`src/rtl/rstctl_pkg.sv`:
```
// Shared types and defaults for the RST/PRESET driver (rst_preset_ctrl) and its synchronizer.
package rstctl_pkg;

  typedef enum logic [1:0] {
    ASSERT = 2'd0,
    HOLD   = 2'd1,
    PRESET = 2'd2,
    RUN    = 2'd3
  } state_e;

  localparam int unsigned DEF_SYNC_STAGES   = 2;
  localparam int unsigned DEF_HOLD_CYCLES   = 8;
  localparam int unsigned DEF_PRESET_CYCLES = 4;
  localparam int unsigned DEF_WDOG_CYCLES   = 1024;

  function automatic int unsigned max_u(input int unsigned a, input int unsigned b);
    return (a > b) ? a : b;
  endfunction

endpackage

```
`src/rtl/rst_sync.sv`:
```
// Reset-deassertion synchronizer: async clear, ones shifted in after release.
module rst_sync #(
  parameter int unsigned SYNC_STAGES = 2
) (
  input  logic CLK,
  input  logic RST,
  output logic sync_out
);

  logic [SYNC_STAGES-1:0] chain;

  always_ff @(posedge CLK or negedge RST) begin
    if (!RST) chain <= '0;
    else      chain <= {chain[SYNC_STAGES-2:0], 1'b1};
  end

  assign sync_out = chain[SYNC_STAGES-1];

endmodule

```
`src/rtl/rst_preset_ctrl.sv`:
```
// Drives glitch-free active-low RST/PRESET to a clock domain's flop banks.
// Optional watchdog auto-reset is compiled in with `define RSTCTRL_WDOG_EN.
module rst_preset_ctrl
  import rstctl_pkg::*;
#(
  parameter int unsigned SYNC_STAGES   = DEF_SYNC_STAGES,
  parameter int unsigned HOLD_CYCLES   = DEF_HOLD_CYCLES,
  parameter int unsigned PRESET_CYCLES = DEF_PRESET_CYCLES,
  parameter int unsigned WDOG_CYCLES   = DEF_WDOG_CYCLES
) (
  input  logic CLK,
  input  logic RST,
  input  logic SW_RST_REQ,
  input  logic PRESET_REQ,
  input  logic WDOG_KICK,
  output logic RST_N_OUT,
  output logic PRESET_N_OUT,
  output logic READY,
  output logic BUSY,
  output logic WDOG_FIRED
);

  localparam int unsigned CNT_W = $clog2(max_u(HOLD_CYCLES, PRESET_CYCLES) + 1);

  state_e           state_q, state_d;
  logic [CNT_W-1:0] cnt_q, cnt_d;
  logic             sync_c;
  logic             wdog_to_c;
  logic             rst_n_d, preset_n_d, ready_d, busy_d, fired_d;

  rst_sync #(.SYNC_STAGES(SYNC_STAGES)) u_rst_sync (
    .CLK      (CLK),
    .RST      (RST),
    .sync_out (sync_c)
  );

`ifdef RSTCTRL_WDOG_EN
  localparam int unsigned WD_W = $clog2(WDOG_CYCLES + 1);

  logic [WD_W-1:0] wd_q, wd_d;

  // Counts un-kicked RUN cycles; held clear outside RUN so every RUN entry starts at 0.
  always_comb begin
    wd_d      = '0;
    wdog_to_c = 1'b0;
    if (state_q == RUN) begin
      if (WDOG_KICK)                            wd_d = '0;
      else if (wd_q == WD_W'(WDOG_CYCLES - 1))  wdog_to_c = 1'b1;
      else                                      wd_d = wd_q + WD_W'(1);
    end
  end

  always_ff @(posedge CLK or negedge RST) begin
    if (!RST) wd_q <= '0;
    else      wd_q <= wd_d;
  end
`else
  localparam int unsigned unused_wdog_cycles = WDOG_CYCLES;
  logic unused_wdog_kick;
  assign unused_wdog_kick = WDOG_KICK;
  assign wdog_to_c        = 1'b0;
`endif

  // Next state; reset requests always win over preset, matching flop RST-over-PRESET priority.
  always_comb begin
    state_d = state_q;
    cnt_d   = cnt_q;
    case (state_q)
      ASSERT: begin
        if (sync_c) begin
          state_d = HOLD;
          cnt_d   = '0;
        end
      end
      HOLD: begin
        if (SW_RST_REQ) begin
          cnt_d = '0;
        end else if (cnt_q == CNT_W'(HOLD_CYCLES - 1)) begin
          state_d = RUN;
          cnt_d   = '0;
        end else begin
          cnt_d = cnt_q + CNT_W'(1);
        end
      end
      PRESET: begin
        if (SW_RST_REQ) begin
          state_d = HOLD;
          cnt_d   = '0;
        end else if (cnt_q == CNT_W'(PRESET_CYCLES - 1)) begin
          state_d = RUN;
          cnt_d   = '0;
        end else begin
          cnt_d = cnt_q + CNT_W'(1);
        end
      end
      RUN: begin
        if (SW_RST_REQ || wdog_to_c) begin
          state_d = HOLD;
          cnt_d   = '0;
        end else if (PRESET_REQ) begin
          state_d = PRESET;
          cnt_d   = '0;
        end
      end
      default: begin
        state_d = ASSERT;
        cnt_d   = '0;
      end
    endcase

    rst_n_d    = (state_d == RUN) || (state_d == PRESET);
    preset_n_d = (state_d != PRESET);
    ready_d    = (state_d == RUN);
    busy_d     = (state_d != RUN);
    fired_d    = WDOG_FIRED | wdog_to_c;
  end

  // Outputs are decoded from the next state so they change on the same edge as the state.
  always_ff @(posedge CLK or negedge RST) begin
    if (!RST) begin
      state_q      <= ASSERT;
      cnt_q        <= '0;
      RST_N_OUT    <= 1'b0;
      PRESET_N_OUT <= 1'b1;
      READY        <= 1'b0;
      BUSY         <= 1'b1;
      WDOG_FIRED   <= 1'b0;
    end else begin
      state_q      <= state_d;
      cnt_q        <= cnt_d;
      RST_N_OUT    <= rst_n_d;
      PRESET_N_OUT <= preset_n_d;
      READY        <= ready_d;
      BUSY         <= busy_d;
      WDOG_FIRED   <= fired_d;
    end
  end

endmodule

```
`config.mk`:
```
export PLATFORM = ihp-sg13g2
export DESIGN_NAME = rst_preset_ctrl
export DESIGN_NICKNAME = d
export VERILOG_FILES = /design/src/rtl/rstctl_pkg.sv /design/src/rtl/rst_sync.sv /design/src/rtl/rst_preset_ctrl.sv
export SDC_FILE = /design/constraint.sdc
export NUM_CORES = 1
export LEC_CHECK = 0
export BUFFER_PORTS_ARGS = -buffer_cell sg13g2_buf_2
export CAP_MARGIN = 15
export CORE_AREA = 24 24 87 90
export CTS_BUF_LIST = sg13g2_buf_2
export DETAILED_ROUTE_END_ITERATION = 10
export DIE_AREA = 0 0 111 114
export PLACE_DENSITY = 0.51
export RECOVER_POWER = 100
export SLEW_MARGIN = 20
export SYNTH_ARGS = -nofsm -noshare
export SYNTH_HDL_FRONTEND = slang
export SYNTH_SLANG_ARGS = --single-unit
```
`constraint.sdc`:
```
create_clock -name CLK -period 1.1 [get_ports CLK]
set_input_delay 0.055 -clock CLK [delete_from_list [all_inputs] [get_ports CLK]]
set_output_delay 0.055 -clock CLK [all_outputs]
set_load 0.02 [all_outputs]
```
==> impl_metrics.env, run 1 <==
export IMPL_status="finished, final reports clean"
export IMPL_hold_start="SW_RST_REQ"
export IMPL_start_util=0.246
export IMPL_grt_pass1_vias=409
export IMPL_path_max_fanout=5
export IMPL_synthesis_instances=55
export IMPL_cts_buffer_depth=2
export IMPL_syn_area_per_cell_um2=17.0
export IMPL_critPathKind="register to register"
export IMPL_power_w=0.000723
export IMPL_cp_startpoint="cnt_q[0]"
export IMPL_p_per_area_nw_per_um2=713
export IMPL_synthTopCellsByArea="dfrbpq_1 (58%), o21ai_1 (6.8%), a21o_1 (4.1%)"
export IMPL_endpoint_kind="register"
export IMPL_gp_congestion=0.475
export IMPL_hold_viol=0
export IMPL_final_antenna_net_count=0
export IMPL_reg2reg_from="cnt_q[0]"
export IMPL_n_tap_cell=0
export IMPL_p_leak_nw=175
export IMPL_syn_cell_area_um2=934
export IMPL_fin_crit_sh=0.867
export IMPL_wire_per_inst_um=22.5
export IMPL_cts_htree_levels=1
export IMPL_setup_viol=0
export IMPL_viasPerCell=5.79
export IMPL_switching_power_w=0.000113
export IMPL_cts_setup_buffers=0
export IMPL_clock_skew_ns=0.0113
export IMPL_antennaDiodeCount=0
export IMPL_slew_headroom=0.898
export IMPL_power_frac_seq=0.758
export IMPL_ctsHoldBuffers=0
export IMPL_remaining_drc_errors=0
export IMPL_p_int_w=0.000610
export IMPL_netlist_area_leader_share=0.577
export IMPL_worstMarginPinSlew_ns=0.257
export IMPL_finalSetupTns_ns=0
export IMPL_arrival_ns=1.00
export IMPL_clk_latency_ns=0.17
export IMPL_crit_required_ns=1.14
export IMPL_dieArea_um2=12700
export IMPL_cts_tree="built"
export IMPL_min_period_ns=0.954
export IMPL_finalMaxSlewViolations=0
export IMPL_io_pins=10
export IMPL_ys_ff_latch=11
export IMPL_syn_num_nets=60
export IMPL_drv_cap=0
export IMPL_comb_power_share=0.038
export IMPL_swShare=0.156
export IMPL_rows=16
export IMPL_grt_max_degree=8
export IMPL_grt_usage=0.0191
export IMPL_areaGrowthSynthToFinish_pct=8.54
export IMPL_cts_resized=0
export IMPL_ys_warn_count=1
export IMPL_path_clk_slew_ns=0.08
export IMPL_overflow=0
export IMPL_grt_antenna_before_repair=0
export IMPL_fin_nets=72
export IMPL_rsz0062_at_grt="no"
export IMPL_hp_class="primary input to register"
export IMPL_cts_sinks=11
export IMPL_grt_pass1_wl_um=2400
export IMPL_die_width_um=111
export IMPL_drive_gt1_frac=0.0909
export IMPL_core_area_um2=3800
export IMPL_clkPwrFrac=0.204
export IMPL_root_buffer="buf_2"
export IMPL_synth_cell_types=22
export IMPL_drt_first_pass_iters=2
export IMPL_drtIter0Drc=58
export IMPL_yosys_area_top_type="dfrbpq_1"
export IMPL_die_height_um=114
export IMPL_portBuffers=7
export IMPL_routed_wl_um=1490
export IMPL_ys_seq_area_frac=0.577
export IMPL_numCtsBuffers=3
export IMPL_fanout_violations=0
export IMPL_critPathLaunchType="register"
export IMPL_ir_worst_vdd_uv=1850
export IMPL_vias=382
export IMPL_max_freq_mhz=1050
export IMPL_dp_hpwl_um=1080
-- per-layer routing --
metal	GRT usage	vias to the layer above	part of all wire	wire length (um)
Metal5	0	-	0	0
Metal3	0.0293	2	0.48	715
Metal2	0.0497	172	0.52	768
Metal4	0	0	0.0013	2
Metal1	-	208	-	-
-- cell usage in the layout (no fill, tap or decap) --
| cell | instances |
|---|---|
| a21o_1 | 3 |
| a21oi_1 | 1 |
| a221oi_1 | 1 |
| and2_1 | 1 |
| and2_2 | 1 |
| buf_1 | 7 |
| buf_2 | 5 |
| dfrbpq_1 | 11 |
| inv_1 | 6 |
| nand2_1 | 3 |
| nand2b_1 | 2 |
| nand3_1 | 2 |
| nor2_1 | 5 |
| nor2b_1 | 3 |
| nor3_1 | 2 |
| nor4_1 | 1 |
| o21ai_1 | 7 |
| or2_1 | 1 |
| or3_1 | 1 |
| tiehi | 1 |
| tielo | 1 |
| xnor2_1 | 1 |
-- flip-flops by register name, indices dropped and copies added (netlist names) --
signal	count
PRESET_N_OUT	1
RST_N_OUT	1
state_q	1
READY	1
BUSY	1
u_rst_sync.chain	2
cnt_q	4
-- cells by family (layout without fill, tap and decap cells) --
group           after synthesis  in the layout  share of synthesized area
other cells                   2              2                     0.0155
buf+inv                       7             18                     0.0524
compound gates               12             12                      0.134
flops                        11             11                      0.577
xor+xnor                      1              1                     0.0155
simple gates                 22             22                      0.206
-- stage by stage --
step / worst slack, ns / util / cell area (um^2) / instances / hold WS [ns]
final: 0.146 / 0.267 / 1010 / 66 / 0.0828
after global routing: 0.0312 / 0.267 / 1010 / 66 / 0.0867
after CTS: 0.147 / 0.269 / 1020 / 66 / 0.0791
after detailed placement: 0.181 / 0.260 / 991 / 62 / 0.187
after global placement: 0.189 / 0.260 / 991 / 62 / 0.187
after floorplan: 0.271 / - / 934 / 55 / 0.129
-- critical path, cell delays in order, from the launching register on --
cell and delay, ns:
dfrbpq_1 0.23, nand3_1 0.16, o21ai_1 0.12, nor2b_1 0.18
nor2b_1 0.13
-- synth_stat cells --
cell type / instances
o21ai_1: 7
buf_4: 1
inv_1: 5
and2_2: 1
and2_1: 1
nand2_1: 3
nand2b_1: 2
nand3_1: 2
nor3_1: 2
tiehi: 1
nor2_1: 5
buf_1: 1
or2_1: 1
or3_1: 1
a21o_1: 3
a21oi_1: 1
dfrbpq_1: 11
nor4_1: 1
a221oi_1: 1
nor2b_1: 3
xnor2_1: 1
tielo: 1
-- final timing paths --
path                            slack, ns  depth (start not counted)                   to
worst max-delay path                 0.15                          4                READY
min in group asynchronous            0.18                          1             cnt_q[0]
max in group asynchronous            0.67                          2  u_rst_sync.chain[0]
worst min-delay path                 0.08                          2            RST_N_OUT
worst max register to register       0.15                          4                READY
worst min register to register       0.19                          0  u_rst_sync.chain[1]
-- final cells by class --
| cell class | instances | area (um^2) |
|---|---|---|
| clock buffers | 3 | 27.2 |
| clock inverters | 1 | 5.44 |
| flip-flops and latches | 11 | 539 |
| multi-input cells | 35 | 332 |
| fillers | 276 | 2790 |
| inverters | 5 | 27.2 |
| repair buffers | 9 | 68.9 |
| tie cells | 2 | 14.5 |
-- power groups by stage --
stage / combinational, W / sequential [W] / clock [W]
floorplan: 0.0000153 / 0.000557 / 0
global placement: 0.0000281 / 0.000558 / 0
detailed placement: 0.0000281 / 0.000558 / 0
CTS: 0.0000283 / 0.000547 / 0.000153
global route: 0.0000318 / 0.000548 / 0.000167
finish: 0.0000276 / 0.000548 / 0.000148
Power figures use the tool's default switching activity.
==> run 2, diff against run 1 <==
--- a/config.mk
+++ b/config.mk
@@ -12,7 +12,7 @@
 export DETAILED_ROUTE_END_ITERATION = 10
 export DIE_AREA = 0 0 111 114
 export PLACE_DENSITY = 0.51
-export RECOVER_POWER = 100
+export RECOVER_POWER = 25
 export SLEW_MARGIN = 20
 export SYNTH_ARGS = -nofsm -noshare
 export SYNTH_HDL_FRONTEND = slang
==> run 2 against run 1 <==
Compared with the run above:
- routed wire length up 0.27%
- worst setup slack about the same
- clock skew about the same
- count of clock-buffer cells in the layout unchanged
- core utilization up 0.19 points
- critical path depth unchanged
- fmax about the same
- total power about the same
- design area up 0.72%
- die area unchanged
- sequential power about the same
- global-route usage unchanged
==> impl_metrics.env, run 2 (same netlist as run 1, synthesis figures left out) <==
export IMPL_pre_cts_ws_ns=0.181
export IMPL_drive_gt1_frac=0.152
export IMPL_grt_antenna_before_repair=0
export IMPL_rsz0062_at_grt="no"
export IMPL_largest_register="cnt_q"
export IMPL_p_leak_nw=174
export IMPL_swShare=0.156
export IMPL_cts_buffer_depth=2
export IMPL_crit_chain="nand3_1, o21ai_1, nor2b_1, nor2b_1"
export IMPL_worst_slack_ns=0.145
export IMPL_max_stage_delay_ns=0.23
export IMPL_portBuffers=7
export IMPL_path_clk_slew_ns=0.08
export IMPL_switching_power_w=0.000113
export IMPL_cts_setup_buffers=0
export IMPL_cts_resized=0
export IMPL_cts_sinks=11
export IMPL_hp_class="primary input to register"
export IMPL_drtIter0Drc=59
export IMPL_p_per_area_nw_per_um2=708
export IMPL_io_pins=10
export IMPL_root_buffer="buf_2"
export IMPL_r2r_end="READY"
export IMPL_rows=16
export IMPL_drt_metal2_wl_um=773
export IMPL_layout_common_cells="dfrbpq_1 (11), buf_2 (9), o21ai_1 (7)"
export IMPL_dr_wl_metal4_um=2
export IMPL_cts_tree="built"
export IMPL_core_area_um2=3800
export IMPL_final_common_cell="dfrbpq_1"
export IMPL_power_frac_seq=0.758
export IMPL_p_int_w=0.000610
export IMPL_n_tap_cell=0
export IMPL_min_to="RST_N_OUT"
export IMPL_setup_viol=0
export IMPL_dieArea_um2=12700
export IMPL_die_width_um=111
export IMPL_remaining_drc_errors=0
export IMPL_endpoint_kind="register"
export IMPL_reg2reg_from="cnt_q[0]"
export IMPL_gp_congestion=0.475
export IMPL_comb_power_share=0.038
export IMPL_cp_common_cell="nor2b_1"
export IMPL_start_util=0.246
export IMPL_clk_latency_ns=0.17
export IMPL_finalMaxSlewViolations=0
export IMPL_slowest_stage="dfrbpq_1"
export IMPL_hold_viol=0
export IMPL_grt_usage=0.0191
export IMPL_hold_start="SW_RST_REQ"
export IMPL_top_regs="cnt_q x4, u_rst_sync.chain x2"
export IMPL_areaGrowthSynthToFinish_pct=9.32
export IMPL_max_freq_mhz=1050
export IMPL_fin_crit_sh=0.868
export IMPL_final_antenna_net_count=0
export IMPL_min_period_ns=0.955
export IMPL_fin_nets=72
export IMPL_grt_pass1_wl_um=2400
export IMPL_routed_wl_um=1490
export IMPL_die_height_um=114
export IMPL_numCtsBuffers=3
export IMPL_dp_hpwl_um=1080
export IMPL_critPathLaunchType="register"
export IMPL_wl_metal3_um=714
export IMPL_drt_first_pass_iters=2
export IMPL_critPathKind="register to register"
export IMPL_grt_pass1_vias=409
export IMPL_crit_required_ns=1.14
export IMPL_clkPwrFrac=0.204
export IMPL_ir_worst_vdd_uv=2270
export IMPL_min_path_cells=2
export IMPL_cts_htree_levels=1
export IMPL_nFillCells=276
export IMPL_finalSetupTns_ns=0
export IMPL_ctsHoldBuffers=0
export IMPL_status="finished, final reports clean"
export IMPL_viasPerCell=5.79
export IMPL_arrival_ns=1.00
export IMPL_worstMarginPinSlew_ns=0.257
export IMPL_grt_max_degree=8
export IMPL_reg2regPathDepth=4
export IMPL_largest_reg_flops=4
export IMPL_overflow=0
export IMPL_path_max_fanout=5
export IMPL_vias=382
export IMPL_fanout_violations=0
export IMPL_antennaDiodeCount=0
export IMPL_slew_headroom=0.898
export IMPL_clock_skew_ns=0.0117
export IMPL_drv_cap=0
export IMPL_rrSetupSlack_ns=0.15
export IMPL_wire_per_inst_um=22.6
==> run 2: worst max-delay path by stage <==
stage	start	end	slack, ns
after global routing	state_q[0]	PRESET_N_OUT	0.03
after floorplan	cnt_q[0]	PRESET_N_OUT	0.27
after global placement	cnt_q[0]	PRESET_N_OUT	0.19
after detailed placement	cnt_q[0]	PRESET_N_OUT	0.18
after CTS	cnt_q[0]	READY	0.15
final	cnt_q[0]	READY	0.15
==> run 2: worst max-delay path, delay by kind of cell, from the launching register on <==
kind / cells / cell delay (ns)
DFF: 1 / 0.23
and+or+nand+nor: 3 / 0.47
AOI/OAI and AO/OA: 1 / 0.12
==> run 2: metal layers <==
layer / vias to the layer above / share of wire / global-route usage
Metal2: 172 / 0.52 / 0.0497
Metal4: 0 / 0.0013 / 0
Metal1: 208 / - / -
Metal3: 2 / 0.48 / 0.0293
Metal5: - / 0 / 0
==> run 2: power by group through the flow <==
stage                     combinational (W)  sequential (W)  clock, W
after floorplan                   0.0000153        0.000557         0
after global placement            0.0000281        0.000558         0
after detailed placement          0.0000281        0.000558         0
after CTS                         0.0000283        0.000547  0.000153
after global routing              0.0000320        0.000548  0.000167
final                             0.0000278        0.000548  0.000147
==> run 2: cell type report <==
class                           instances  area [um^2]  area share
Clock inverter                          1         5.44     0.00533
Multi-Input combinational cell         35          332       0.325
Tie cell                                2         14.5      0.0142
Clock buffer                            3         27.2      0.0266
Timing Repair Buffer                    9         76.2      0.0746
Sequential cell                        11          539       0.528
Inverter                                5         27.2      0.0266
==> run 2: metrics by stage <==
| stage | hold WS [ns] | utilization | power (W) | area, um^2 | std cells |
|---|---|---|---|---|---|
| 6_report | 0.0828 | 0.269 | 0.000723 | 1020 | 66 |
| 5_1_grt | 0.0867 | 0.269 | 0.000746 | 1020 | 66 |
| 3_3_place_gp | 0.187 | 0.260 | 0.000586 | 991 | 62 |
| 3_5_place_dp | 0.187 | 0.260 | 0.000586 | 991 | 62 |
| 4_1_cts | 0.0791 | 0.269 | 0.000728 | 1020 | 66 |
| 2_1_floorplan | 0.129 | - | 0.000572 | 934 | 55 |
==> run 3, diff against run 2 <==
--- a/config.mk
+++ b/config.mk
@@ -7,10 +7,10 @@
 export LEC_CHECK = 0
 export BUFFER_PORTS_ARGS = -buffer_cell sg13g2_buf_2
 export CAP_MARGIN = 15
-export CORE_AREA = 24 24 87 90
+export CORE_AREA = 20 20 83 86
 export CTS_BUF_LIST = sg13g2_buf_2
 export DETAILED_ROUTE_END_ITERATION = 10
-export DIE_AREA = 0 0 111 114
+export DIE_AREA = 0 0 103 106
 export PLACE_DENSITY = 0.51
 export RECOVER_POWER = 25
 export SLEW_MARGIN = 20
==> run 3 against run 2 <==
Compared with the run above:
- sequential cell count stayed put
- cell count stayed put
- largest power group unchanged
- design area stayed put
- core utilization is 0.21 points higher
- routed wire length is 8.8% lower
- sequential power hardly changed
- sequential share of layout area stayed put
==> impl_metrics.env, run 3 (same netlist as run 1, synthesis figures left out) <==
export IMPL_rsz0062_at_grt="no"
export IMPL_dr_wl_metal4_um=0
export IMPL_die_width_um=103
export IMPL_numCtsBuffers=3
export IMPL_rrSetupSlack_ns=0.10
export IMPL_fin_crit_sh=0.907
export IMPL_dp_hpwl_um=1030
export IMPL_cts_tree="built"
export IMPL_dieArea_um2=10900
export IMPL_rows=16
export IMPL_fanout_violations=0
export IMPL_p_leak_nw=175
export IMPL_io_pins=10
export IMPL_drv_cap=0
export IMPL_min_period_ns=0.997
export IMPL_critPathLaunchType="register"
export IMPL_core_area_um2=3770
export IMPL_arrival_ns=1.05
export IMPL_antennaDiodeCount=0
export IMPL_drt_metal2_wl_um=844
export IMPL_drive_gt1_frac=0.152
export IMPL_ctsHoldBuffers=0
export IMPL_clk_latency_ns=0.17
export IMPL_status="finished, final reports clean"
export IMPL_reg2regPathDepth=4
export IMPL_cts_resized=0
export IMPL_wire_per_inst_um=20.6
export IMPL_largest_reg_flops=4
export IMPL_crit_required_ns=1.15
export IMPL_cts_setup_buffers=0
export IMPL_viasPerCell=5.68
export IMPL_die_height_um=106
export IMPL_vias=375
export IMPL_grt_max_degree=9
export IMPL_hp_class="primary input to register"
export IMPL_cts_buffer_depth=2
export IMPL_drt_first_pass_iters=3
export IMPL_n_tap_cell=0
export IMPL_r2r_end="PRESET_N_OUT"
export IMPL_cts_sinks=11
export IMPL_clock_skew_ns=0.00736
export IMPL_finalSetupTns_ns=0
export IMPL_portBuffers=7
export IMPL_final_antenna_net_count=0
export IMPL_grt_pass1_wl_um=2190
export IMPL_critPathKind="register to register"
export IMPL_largest_register="cnt_q"
export IMPL_drtIter0Drc=36
export IMPL_slew_headroom=0.878
export IMPL_fin_nets=72
export IMPL_top_regs="cnt_q x4, u_rst_sync.chain x2"
export IMPL_path_max_fanout=4
export IMPL_worstMarginPinSlew_ns=0.305
export IMPL_endpoint_kind="register"
export IMPL_remaining_drc_errors=0
export IMPL_areaGrowthSynthToFinish_pct=9.32
export IMPL_hold_viol=0
export IMPL_grt_antenna_before_repair=0
export IMPL_wl_metal3_um=515
export IMPL_gp_congestion=0.453
export IMPL_start_util=0.248
export IMPL_final_common_cell="dfrbpq_1"
export IMPL_layout_common_cells="dfrbpq_1 (11), buf_2 (9), o21ai_1 (7)"
export IMPL_finalMaxSlewViolations=0
export IMPL_ir_worst_vdd_uv=3380
export IMPL_routed_wl_um=1360
export IMPL_reg2reg_from="cnt_q[1]"
export IMPL_grt_pass1_vias=374
export IMPL_root_buffer="buf_2"
export IMPL_cts_htree_levels=1
export IMPL_final_util=0.271
export IMPL_grt_usage=0.0189
export IMPL_path_clk_slew_ns=0.07
export IMPL_min_to="RST_N_OUT"
export IMPL_max_freq_mhz=1000
export IMPL_setup_viol=0
export IMPL_min_path_cells=2
export IMPL_overflow=0
export IMPL_p_per_area_nw_per_um2=704
export IMPL_hold_start="SW_RST_REQ"
==> run 3: cell counts in the layout (fill, tap and decap cells not counted) <==
Identical to the previous run, type by type.
==> run 3: worst max path at each step <==
stage | start | end | slack [ns]
final | cnt_q[1] | PRESET_N_OUT | 0.10
after global routing | cnt_q[0] | PRESET_N_OUT | 0.05
after CTS | cnt_q[1] | PRESET_N_OUT | 0.09
after detailed placement | cnt_q[1] | PRESET_N_OUT | 0.13
after global placement | cnt_q[0] | PRESET_N_OUT | 0.14
after floorplan | cnt_q[0] | PRESET_N_OUT | 0.27
==> run 3: where the power goes <==
part | internal, W | switching [W]
registers | 0.000542 | 0.00000646
clock network | 0.0000574 | 0.0000862
logic | 0.0000111 | 0.0000162
==> run 3: per-layer routing <==
| metal | share of wire | global-route usage |
|---|---|---|
| Metal2 | 0.62 | 0.0547 |
| Metal4 | 0 | 0 |
| Metal5 | 0 | 0 |
| Metal3 | 0.38 | 0.0253 |
==> run 3: metrics by stage <==
step | cells | setup WS [ns] | hold WS, ns | total power (W) | instance area [um^2]
after floorplan | 55 | 0.271 | 0.129 | 0.000572 | 934
after global placement | 62 | 0.139 | 0.187 | 0.000586 | 991
after detailed placement | 62 | 0.129 | 0.194 | 0.000586 | 991
after CTS | 66 | 0.0944 | 0.0729 | 0.000727 | 1020
after global routing | 66 | 0.0480 | 0.0754 | 0.000743 | 1020
final | 66 | 0.103 | 0.0815 | 0.000720 | 1020
==> run 3: worst max-delay path, stage by stage (launching register included) <==
cell and delay (ns):
dfrbpq_1 0.22, and2_2 0.11, a21o_1 0.11, a221oi_1 0.28
and2_1 0.15
==> run 3: cell type report <==
type	instances	area, um^2
Clock buffer	3	27.2
Clock inverter	1	5.44
Fill cell	259	2750
Inverter	5	27.2
Multi-Input combinational cell	35	332
Sequential cell	11	539
Tie cell	2	14.5
Timing Repair Buffer	9	76.2
